**src/rtl/edge_cache_arbiter_pkg.sv**
```systemverilog
// Shared types and width defaults for the EdgeCache arbiter.
package edge_cache_arbiter_pkg;

  localparam int unsigned DefaultNodeWidth  = 16;
  localparam int unsigned DefaultValueWidth = 32;

  typedef enum logic [1:0] {
    ArbIdle,
    ArbGrant,
    ArbRelease
  } arb_state_t;

  typedef enum logic {
    ReqHost,
    ReqEng
  } arb_owner_t;

endpackage

```
**src/rtl/edge_cache_arbiter.sv**
```systemverilog
// Arbitrates the single EdgeCache port between the host (read/write) and the
// engine (read only). The engine has fixed priority; after STARVE_LIMIT engine
// grants with the host waiting, the host is forced through. The granted command
// is latched and held on the cache port until ec_ready_i or a timeout, read data
// is registered per requester, and a one-cycle done (plus error on timeout) pulse
// is returned to the owner. A one-cycle release gap with enables low follows
// every access.
// Ports:
//   clock_i, reset_i          clock, synchronous active-high reset
//   host_*_i / host_*_o       host request, command, done pulse, read data
//   eng_*_i / eng_*_o         engine request, address, done pulse, read data
//   error_o                   timeout flag, pulses together with done
//   ec_*_o / ec_*_i           EdgeCache command port and response
module edge_cache_arbiter
  import edge_cache_arbiter_pkg::*;
#(
  parameter int unsigned VALUE_WIDTH  = DefaultValueWidth,
  parameter int unsigned NODE_WIDTH   = DefaultNodeWidth,
  parameter int unsigned STARVE_LIMIT = 4,
  parameter int unsigned TIMEOUT      = 64
) (
  input  logic                   clock_i,
  input  logic                   reset_i,
  input  logic                   host_req_i,
  input  logic                   host_we_i,
  input  logic [NODE_WIDTH-1:0]  host_from_i,
  input  logic [NODE_WIDTH-1:0]  host_to_i,
  input  logic [VALUE_WIDTH-1:0] host_wdata_i,
  output logic                   host_done_o,
  output logic [VALUE_WIDTH-1:0] host_rdata_o,
  input  logic                   eng_req_i,
  input  logic [NODE_WIDTH-1:0]  eng_from_i,
  input  logic [NODE_WIDTH-1:0]  eng_to_i,
  output logic                   eng_done_o,
  output logic [VALUE_WIDTH-1:0] eng_rdata_o,
  output logic                   error_o,
  output logic                   ec_reset_o,
  output logic                   ec_read_o,
  output logic                   ec_write_o,
  output logic [NODE_WIDTH-1:0]  ec_from_o,
  output logic [NODE_WIDTH-1:0]  ec_to_o,
  output logic [VALUE_WIDTH-1:0] ec_wdata_o,
  input  logic                   ec_ready_i,
  input  logic [VALUE_WIDTH-1:0] ec_rdata_i
);

  localparam int unsigned SW = $clog2(STARVE_LIMIT + 1);
  localparam int unsigned TW = $clog2(TIMEOUT);
  localparam logic [SW-1:0] StarveMax = SW'(STARVE_LIMIT);
  localparam logic [TW-1:0] TimerMax  = TW'(TIMEOUT - 1);

  arb_state_t             state_q, state_d;
  arb_owner_t             owner_q, owner_d;
  logic                   we_q, we_d;
  logic [NODE_WIDTH-1:0]  from_q, from_d, to_q, to_d;
  logic [VALUE_WIDTH-1:0] wdata_q, wdata_d;
  logic [VALUE_WIDTH-1:0] host_rdata_q, host_rdata_d, eng_rdata_q, eng_rdata_d;
  logic                   host_done_q, host_done_d, eng_done_q, eng_done_d;
  logic                   error_q, error_d;
  logic [SW-1:0]          starve_q, starve_d;
  logic [TW-1:0]          timer_q, timer_d;
  logic                   host_forced;

  assign host_forced = host_req_i && (starve_q == StarveMax);

  always_comb begin
    state_d      = state_q;
    owner_d      = owner_q;
    we_d         = we_q;
    from_d       = from_q;
    to_d         = to_q;
    wdata_d      = wdata_q;
    host_rdata_d = host_rdata_q;
    eng_rdata_d  = eng_rdata_q;
    host_done_d  = 1'b0;
    eng_done_d   = 1'b0;
    error_d      = 1'b0;
    starve_d     = starve_q;
    timer_d      = timer_q;

    unique case (state_q)
      ArbIdle: begin
        timer_d = '0;
        if (eng_req_i && !host_forced) begin
          state_d = ArbGrant;
          owner_d = ReqEng;
          we_d    = 1'b0;
          from_d  = eng_from_i;
          to_d    = eng_to_i;
          // Count engine wins only while the host is actually waiting.
          if (!host_req_i) begin
            starve_d = '0;
          end else if (starve_q != StarveMax) begin
            starve_d = starve_q + 1'b1;
          end
        end else if (host_req_i) begin
          state_d  = ArbGrant;
          owner_d  = ReqHost;
          we_d     = host_we_i;
          from_d   = host_from_i;
          to_d     = host_to_i;
          wdata_d  = host_wdata_i;
          starve_d = '0;
        end else begin
          starve_d = '0;
        end
      end
      ArbGrant: begin
        if (ec_ready_i || (timer_q == TimerMax)) begin
          state_d = ArbRelease;
          timer_d = '0;
          error_d = !ec_ready_i;
          if (owner_q == ReqEng) begin
            eng_done_d = 1'b1;
            if (!ec_ready_i) begin
              eng_rdata_d = '0;
            end else if (!we_q) begin
              eng_rdata_d = ec_rdata_i;
            end
          end else begin
            host_done_d = 1'b1;
            if (!ec_ready_i) begin
              host_rdata_d = '0;
            end else if (!we_q) begin
              host_rdata_d = ec_rdata_i;
            end
          end
        end else begin
          timer_d = timer_q + 1'b1;
        end
      end
      ArbRelease: begin
        state_d = ArbIdle;
      end
      default: begin
        state_d = ArbIdle;
      end
    endcase
  end

  always_ff @(posedge clock_i) begin
    if (reset_i) begin
      state_q      <= ArbIdle;
      owner_q      <= ReqHost;
      we_q         <= 1'b0;
      from_q       <= '0;
      to_q         <= '0;
      wdata_q      <= '0;
      host_rdata_q <= '0;
      eng_rdata_q  <= '0;
      host_done_q  <= 1'b0;
      eng_done_q   <= 1'b0;
      error_q      <= 1'b0;
      starve_q     <= '0;
      timer_q      <= '0;
    end else begin
      state_q      <= state_d;
      owner_q      <= owner_d;
      we_q         <= we_d;
      from_q       <= from_d;
      to_q         <= to_d;
      wdata_q      <= wdata_d;
      host_rdata_q <= host_rdata_d;
      eng_rdata_q  <= eng_rdata_d;
      host_done_q  <= host_done_d;
      eng_done_q   <= eng_done_d;
      error_q      <= error_d;
      starve_q     <= starve_d;
      timer_q      <= timer_d;
    end
  end

  assign ec_reset_o   = reset_i;
  assign ec_read_o    = (state_q == ArbGrant) && !we_q;
  assign ec_write_o   = (state_q == ArbGrant) && we_q;
  assign ec_from_o    = from_q;
  assign ec_to_o      = to_q;
  assign ec_wdata_o   = wdata_q;
  assign host_done_o  = host_done_q;
  assign host_rdata_o = host_rdata_q;
  assign eng_done_o   = eng_done_q;
  assign eng_rdata_o  = eng_rdata_q;
  assign error_o      = error_q;

endmodule

```
**config.mk**
```make
export PLATFORM = asap7
export DESIGN_NAME = edge_cache_arbiter
export DESIGN_NICKNAME = d
export VERILOG_FILES = /design/src/rtl/edge_cache_arbiter_pkg.sv /design/src/rtl/edge_cache_arbiter.sv
export SDC_FILE = /design/constraint.sdc
export NUM_CORES = 1
export LEC_CHECK = 0
export ABC_AREA = 1
export BUFFER_PORTS_ARGS = -buffer_cell BUFx2_ASAP7_75t_R
export CAP_MARGIN = 15
export CORE_MARGIN = 1
export CORE_UTILIZATION = 50
export CORNER = TC
export CTS_BUF_LIST = BUFx4_ASAP7_75t_R BUFx8_ASAP7_75t_R BUFx16f_ASAP7_75t_R
export DETAILED_ROUTE_END_ITERATION = 6
export PLACE_DENSITY = 0.89
export SYNTH_ARGS = -nofsm -noshare
export SYNTH_HDL_FRONTEND = slang
export SYNTH_SLANG_ARGS = --single-unit
```
**constraint.sdc**
```tcl
# times in ps, capacitances in fF
create_clock -name clock_i -period 315 [get_ports clock_i]
set_clock_uncertainty 20 [all_clocks]
set_input_delay 15.75 -clock clock_i [delete_from_list [all_inputs] [get_ports clock_i]]
set_output_delay 15.75 -clock clock_i [all_outputs]
set_load 10 [all_outputs]
```
==> Implementation_results.wiki, run 1 <==
{| class="wikitable"
! Metric !! Value
|-
| Internal power summed over all cells || 1.24 mW
|-
| Critical path capture point type || register
|-
| Final-report max-slew violation count || 0
|-
| Vias post-DR || 11483
|-
| Kind of start point of the critical path || register
|-
| Area contributors post-synth || DFFHQNx1 (37%), AOI21x1 (16%), OAI21x1 (10%)
|-
| Netlist cell types || 29
|-
| Synth top area share || 36.7%
|-
| Area occupied by multi-input gates || 55.5 µm²
|-
| Number of nets in the final layout || around 1900
|-
| Final-report setup violation count || 2
|-
| Fraction of power consumed by the clock network || between 30% and 40%
|-
| Number of standard cells after synthesis || 906
|-
| CP Max Fanout || 49
|-
| Flip-flop and latch area || 42.0 µm²
|-
| Crit path max-delay family || buffers and inverters
|-
| Drt pass-1 iters || 4
|-
| Pleak || ~170 nW
|-
| Synthesized net count || between 1000 and 1500
|-
| Sum of routed wire length over all layers || 3730 µm
|-
| Clock input transition at the sequential cells of the worst setup and hold paths || 16 ps
|-
| Cell with the largest stage delay on the worst path || DFFHQNx1
|-
| CTS tree || built
|-
| Shortest period the worst path allows || 319 ps
|-
| Placed wire-length estimate after detailed placement || 1740 µm
|-
| Final hold violation count || 31
|-
| Post-synthesis average cell area || 0.126 µm²
|-
| Bufs on Longest Clock Path || 2
|-
| Net Switching || 0.605 mW
|-
| Hold_ws || -53.2 ps
|-
| Synthesized flop and latch total || roughly 140
|-
| Largest stage delay on the critical path || 68 ps
|-
| Largest net degree at the start of global routing || 72
|-
| Data required, critical path || 381 ps
|-
| Number of H-tree levels || 4
|-
| Tot GR Track Use || 11.7%
|-
| Share of final-layout standard cells stronger than drive strength 1 || 56.6%
|-
| Initial core utilization || around half
|-
| Yosys warns || 1
|-
| I/O pins || 268
|-
| Number of clock sinks || 144
|-
| Worst path setup slack after routing || -3.68 ps
|-
| Routability-driven placement congestion ratio || 0.551
|-
| Synthesized cell area || 114 µm²
|-
| Comb pwr share || 28.3%
|-
| Headroom to the max-slew limit || 41.1%
|-
| Power density over the cells || 10100 mW/mm²
|-
| Clock root buffer master || BUFx4
|-
| Status || finished with violations
|-
| Proportion of total power due to net switching || 32.7%
|-
| Category of the most critical setup path || register to register
|-
| Peak ir drop on the vdd network || 0.00528 V
|-
| Height of the chip || 17.1 µm
|-
| Aggregate global routing overflow || 0
|-
| Top library cells by usage in the layout, fill and taps aside || BUFx2 (832), INVx1 (211), AOI21x1 (161)
|-
| Maximum clock rate || 3.14 GHz
|-
| Wire length of the first global-routing pass || between 4000 and 5000 µm
|-
| Critical path cell sequence || NAND2x1, OAI21x1, BUFx6f, AOI21x1, BUFx2, OAI21x1, BUFx2, AOI21x1
|-
| Transition time of the tightest slew-check pin || 189 ps
|-
| Fill cell count || roughly 810
|-
| Count of nets left with antenna violations after detail routing || 0
|-
| Largest area contributor in the synthesized netlist || DFFHQNx1
|-
| Final worst path period share || 101%
|-
| Hold WC Path Type || input port to register
|-
| Port Buffers || 267
|-
| Portion of total power attributed to sequential cells || 32.1%
|-
| Utilization after layout || 81.5%
|-
| Die Outline Area || just under 300 µm²
|-
| Initial DRC count || roughly 160
|-
| Worst Path Buf+Inv || 3
|-
| Worst Path Arrival || about 380 ps
|-
| Via count of the first global-routing pass || roughly 9700
|-
| Average wire per standard cell || 2.03 µm
|-
| Die width || 17.1 µm
|-
| Register area share after synthesis || 36.7%
|-
| Vias per Instance || 6.24
|-
| Number of design rule violations left after detail routing || 0
|-
| Worst-Skew Late Latency || around 110 ps
|-
| Most common library cell in the layout ignoring fill and taps || BUFx2
|-
| CORE AREA || between 200 and 250 µm²
|-
| CTS Buf Count || 17
|-
| Maximum Capacitance Violations || 0
|-
| Layout area overhead || 59.4%
|-
| Number of antenna repair diodes || 0
|-
| Row count || 55
|-
| Violations in the final reports || negative hold slack, negative setup slack
|}
-- metal layers --
layer  vias up  wire length (µm)  global-route usage [%]
M7           -                 0                       0
M6           2                 0                       0
M5           4               252                    4.67
M4         246               364                    4.87
M3         828              2050                    25.5
M2        5948              1060                    22.1
M1        4455                 -                       -
-- final timing paths --
kind,from,end,slack [ps],depth (start not counted)
max,starve_q[0]$_SDFFE_PP0P_,ec_to_o[5]$_SDFFE_PP0P_,-4,8
min,eng_from_i[15],ec_from_o[15]$_SDFFE_PP0P_,-53,5
max reg2reg,starve_q[0]$_SDFFE_PP0P_,ec_to_o[5]$_SDFFE_PP0P_,-4,8
min reg2reg,owner_q$_SDFFE_PP0P_,host_done_o$_SDFF_PP0_,41,1
-- worst min-delay path, delay by kind of cell --
| kind | cells | cell delay [ps] |
|---|---|---|
| AO/OA/AOI/OAI | 2 | 20 |
| buffers and inverters | 3 | 50 |
-- metrics by stage --
stage / cells / area [µm²] / setup slack, ps / power [mW] / TNS (ps)
after floorplan: 906 / 114 / 51.2 / 0.923 / 0
after global placement: 1238 / 133 / 32.4 / 0.986 / 0
after detailed placement: 1238 / 133 / 27.4 / 0.989 / 0
after CTS: 1526 / 159 / 4.60 / 1.76 / 0
after global routing: 1840 / 182 / -18.9 / 1.88 / -71.7
final: 1840 / 182 / -3.68 / 1.85 / -4.16
-- cells in the mapped netlist, drive strengths merged --
library cell and instances:
AO221 1, OA211 1, AOI211 3, OAI21 100, OA21 34, INV 215, AOI21 161, OR3 2
AND3 4, NAND2 45, NAND3 65, BUF 70, AOI22 1, AO21 8, DFFHQN 144, AND2 35
OA22 1, XOR2 1, NOR2 15
-- power by group through the flow --
stage | Sequential (mW) | Combinational (mW) | Clock, mW
final | 0.592 | 0.523 | 0.732
after global routing | 0.593 | 0.538 | 0.750
after CTS | 0.591 | 0.434 | 0.731
after detailed placement | 0.608 | 0.381 | 0
after global placement | 0.608 | 0.378 | 0
after floorplan | 0.607 | 0.317 | 0
-- cell type report --
cell class	instances	area share, %
Clock buffer	22	3.51
Clock inverter	10	0.799
Inverter	215	5.20
Multi-Input combinational cell	477	30.4
Sequential cell	144	23.0
Tap cell	110	1.76
Timing Repair Buffer	862	35.3
-- cells by family (layout without fill, tap and decap cells) --
group / Yosys count / after routing / share of synthesized area (%)
xor gates and xnor gates: 1 / 1 / 0.140
AOI/OAI and AO/OA: 310 / 310 / 31.2
buffers and inverters: 285 / 1109 / 14.9
DFF: 144 / 144 / 36.7
and+or+nand+nor: 166 / 166 / 17.1
-- state kept, by name, indices dropped and copies added, names as in the netlist, 2 cells and up --
signal	flops
ec_wdata_o	32
eng_rdata_o	32
host_rdata_o	32
ec_from_o	16
ec_to_o	16
timer_q	6
starve_q	3
state_q	2
-- repair_timing --
action | CTS | global route
hold buffers | 255 | 311
gates resized for setup | 1 | 5
endpoints found under the hold margin | 142 | 107
setup buffers | 1 | 3
pin swaps | 0 | 2
cloned | 0 | 0
endpoints found under the setup margin | 2 | 28
Note: power is estimated with default switching activity, not from simulation.
==> run 2: changes to the inputs <==
- CORE_ASPECT_RATIO: not set -> 0.5
==> run 2 against run 1 <==
  * The flow finishes with violations (negative setup slack)
  * Sequential share of layout area is 1.8 points higher
  * Register-to-register slack worse by 2 ps
  * Cell count is 10% lower
  * Design area is 7.2% lower
  * Flip-flop and latch count stayed put
  * Sequential power hardly changed
  * Die area is 1.3% higher
==> Implementation_results.wiki, run 2 (synthesis gave the netlist of run 1 again) <==
{| class="wikitable"
! Metric !! Value
|-
| Top library cells by usage in the layout, fill and taps aside || BUFx2 (682), INVx1 (211), AOI21x1 (161)
|-
| Shortest period the worst path allows || 320 ps (+1.66 ps)
|-
| Worst-Skew Late Latency || 78 ps (-28 ps)
|-
| Final design instance area without fill || 169 µm² (-7.2%)
|-
| Final-report max-slew violation count || 0 (unchanged)
|-
| CORE AREA || 225 µm² (+0.39%)
|-
| Internal power summed over all cells || 1.21 mW (-2.8%)
|-
| Critical path capture point type || register
|-
| Die width || 23.4 µm (+37%)
|-
| Number of antenna repair diodes || 0 (unchanged)
|-
| Final hold violation count || 0 (-100%)
|-
| Number of design rule violations left after detail routing || 0 (unchanged)
|-
| Setup repair bufs after CTS || 0 (-1)
|-
| Worst Path Arrival || 356 ps (-29 ps)
|-
| CP Max Fanout || 57 (+16%)
|-
| Fill cell count || 846 (+4.3%)
|-
| Pleak || 153 nW (-9.6%)
|-
| Most common library cell in the layout ignoring fill and taps || BUFx2
|-
| Layout area overhead || 47.8%
|-
| Maximum clock rate || 3.12 GHz (-0.52%)
|-
| Drt pass-1 iters || 4 (unchanged)
|-
| Number of clock sinks || 144 (unchanged)
|-
| Area post-placement || 132 µm² (-0.75%)
|-
| Worst Path Buf+Inv || 2 (-1)
|-
| Portion of total power attributed to sequential cells || 33.5% (+1.4 points)
|-
| Clock input transition at the sequential cells of the worst setup and hold paths || 12 ps (-4 ps)
|-
| Crit path max-delay family || compound AO/OA/AOI/OAI gates
|-
| Maximum Capacitance Violations || 0 (unchanged)
|-
| I/O pins || 268 (unchanged)
|-
| Height of the chip || 12.7 µm (-26%)
|-
| Reg-to-reg setup timing slack || -5 ps (-2 ps)
|-
| Largest net degree at the start of global routing || 69 (-4.2%)
|-
| CTS Buf Count || 17 (unchanged)
|-
| Comb pwr share || 27.6% (-0.7 points)
|-
| Wire length of the first global-routing pass || 4800 µm (+5.3%)
|-
| Initial core utilization || 51.0% (-0.20 points)
|-
| Worst path setup slack after routing || -5.34 ps (-1.66 ps)
|-
| Largest stage delay on the critical path || 70 ps (+2 ps)
|-
| Final-report setup violation count || 3 (+1)
|-
| Via count of the first global-routing pass || 9850 (+2.0%)
|-
| Category of the most critical setup path || register to register
|-
| Cell with the largest stage delay on the worst path || DFFHQNx1
|-
| Vias per Instance || 6.58 (+5.5%)
|-
| Count of nets left with antenna violations after detail routing || 0 (unchanged)
|-
| Kind of start point of the critical path || register
|-
| Clock root buffer master || BUFx8
|-
| Transition time of the tightest slew-check pin || 148 ps (-40.6 ps)
|-
| Fraction of power consumed by the clock network || 39.0% (-0.6 points)
|-
| Vias post-DR || 10886 (-5.2%)
|-
| Initial DRC count || 178 (+13%)
|-
| Status || finished with violations
|-
| Headroom to the max-slew limit || 53.8% (+13 points)
|-
| Critical path cell sequence || NAND2x1, OAI21x1, BUFx10, AOI21x1, OAI21x1, BUFx2, AOI21x1
|-
| Violations in the final reports || negative setup slack
|-
| Row count || 39 (-29%)
|-
| Bufs on Longest Clock Path || 2 (unchanged)
|-
| Final worst path period share || 102% (+0.53 points)
|-
| Routability-driven placement congestion ratio || 0.551 (unchanged)
|-
| Post-placement setup slack || 24.2 ps (-3.20 ps)
|-
| Port Buffers || 267 (unchanged)
|-
| Placed wire-length estimate after detailed placement || 1870 µm (+7.4%)
|-
| Number of nets in the final layout || 1697 (-8.3%)
|-
| Power density over the cells || 10500 mW/mm² (+3.8%)
|-
| Number of H-tree levels || 4 (unchanged)
|-
| Die Outline Area || 297 µm² (+1.3%)
|-
| Share of final-layout standard cells stronger than drive strength 1 || 52.4% (-4.2 points)
|-
| Data required, critical path || 351 ps (-31 ps)
|-
| Tot GR Track Use || 12.5% (+0.77 points)
|-
| CTS tree || built
|-
| Hold WC Path Type || input port to register
|-
| Sum of routed wire length over all layers || 3600 µm (-3.4%)
|-
| Proportion of total power due to net switching || 32.1% (-0.61 points)
|-
| Average wire per standard cell || 2.18 µm (+7.4%)
|-
| Utilization after layout || 75.3% (-6.2 points)
|-
| Net Switching || 0.571 mW (-5.5%)
|-
| Peak ir drop on the vdd network || 0.00727 V (+38%)
|-
| Aggregate global routing overflow || 0 (unchanged)
|}
-- run 2: changes by cell type in the layout (fill, tap and decap cells not counted), sizes merged --
cell,previous run,this run
CKINVDC,2,0
INV,223,224
BUF,884,731
-- run 2: power groups by stage --
stage	logic, mW	registers, mW	clock network, mW
after floorplan	0.317	0.607	0
after global placement	0.376	0.608	0
after detailed placement	0.380	0.608	0
after CTS	0.434	0.594	0.691
after global routing	0.504	0.596	0.712
final	0.490	0.595	0.693
-- run 2: area by class of cell --
| type | count | area [µm²] | share of cell area (%) |
|---|---|---|---|
| multi-input cells | 477 | 55.5 | 32.8 |
| flip-flops and latches | 144 | 42.0 | 24.8 |
| clock inverters | 9 | 0.598 | 0.353 |
| repair buffers | 708 | 52.8 | 31.2 |
| well taps | 78 | 2.27 | 1.34 |
| inverters | 215 | 9.49 | 5.61 |
| clock buffers | 23 | 6.50 | 3.84 |
-- run 2: what timing repair did --
action                                 4_1_cts  5_1_grt
hold buffers                               249      167
endpoints found under the hold margin      143       51
resized for setup                            0        1
setup endpoints to repair                    0        4
-- run 2: metrics by stage --
| stage | std cells | setup TNS, ps | total power, mW | hold WS (ps) |
|---|---|---|---|---|
| 6_report | 1654 | -7.80 | 1.78 | 0.855 |
| 4_1_cts | 1487 | 0 | 1.72 | -46.7 |
| 3_5_place_dp | 1206 | 0 | 0.989 | 22.9 |
| 2_1_floorplan | 906 | 0 | 0.923 | 3.79 |
| 3_3_place_gp | 1206 | 0 | 0.984 | 22.1 |
| 5_1_grt | 1654 | -9.88 | 1.81 | 0.0702 |
-- run 2: path summary, 6_finish.rpt --
check / cells after the start / start / end
min: 6 / ec_rdata_i[20] / eng_rdata_o[20]$_SDFFE_PP0P_
max reg2reg: 7 / starve_q[0]$_SDFFE_PP0P_ / ec_from_o[1]$_SDFFE_PP0P_
max: 7 / starve_q[0]$_SDFFE_PP0P_ / ec_from_o[1]$_SDFFE_PP0P_
min reg2reg: 1 / owner_q$_SDFFE_PP0P_ / host_done_o$_SDFF_PP0_
-- run 2: routing by layer --
layer | GRT usage, % | wire (µm) | vias to the layer above | share of wire (%)
M1 | - | - | 4147 | -
M2 | 23.4 | 1050 | 5619 | 29
M3 | 28.1 | 1960 | 831 | 54
M4 | 4.86 | 330 | 289 | 9.2
M5 | 4.35 | 262 | 0 | 7.3
M6 | 0 | 0 | 0 | 0
M7 | 0 | 0 | - | 0
-- run 2: tightest hold or removal path, cell delays in order --
cell,delay [ps]
BUFx2,15
BUFx2,17
BUFx2,17
AND2x2,21
NAND3x1,15
AOI21x1,10
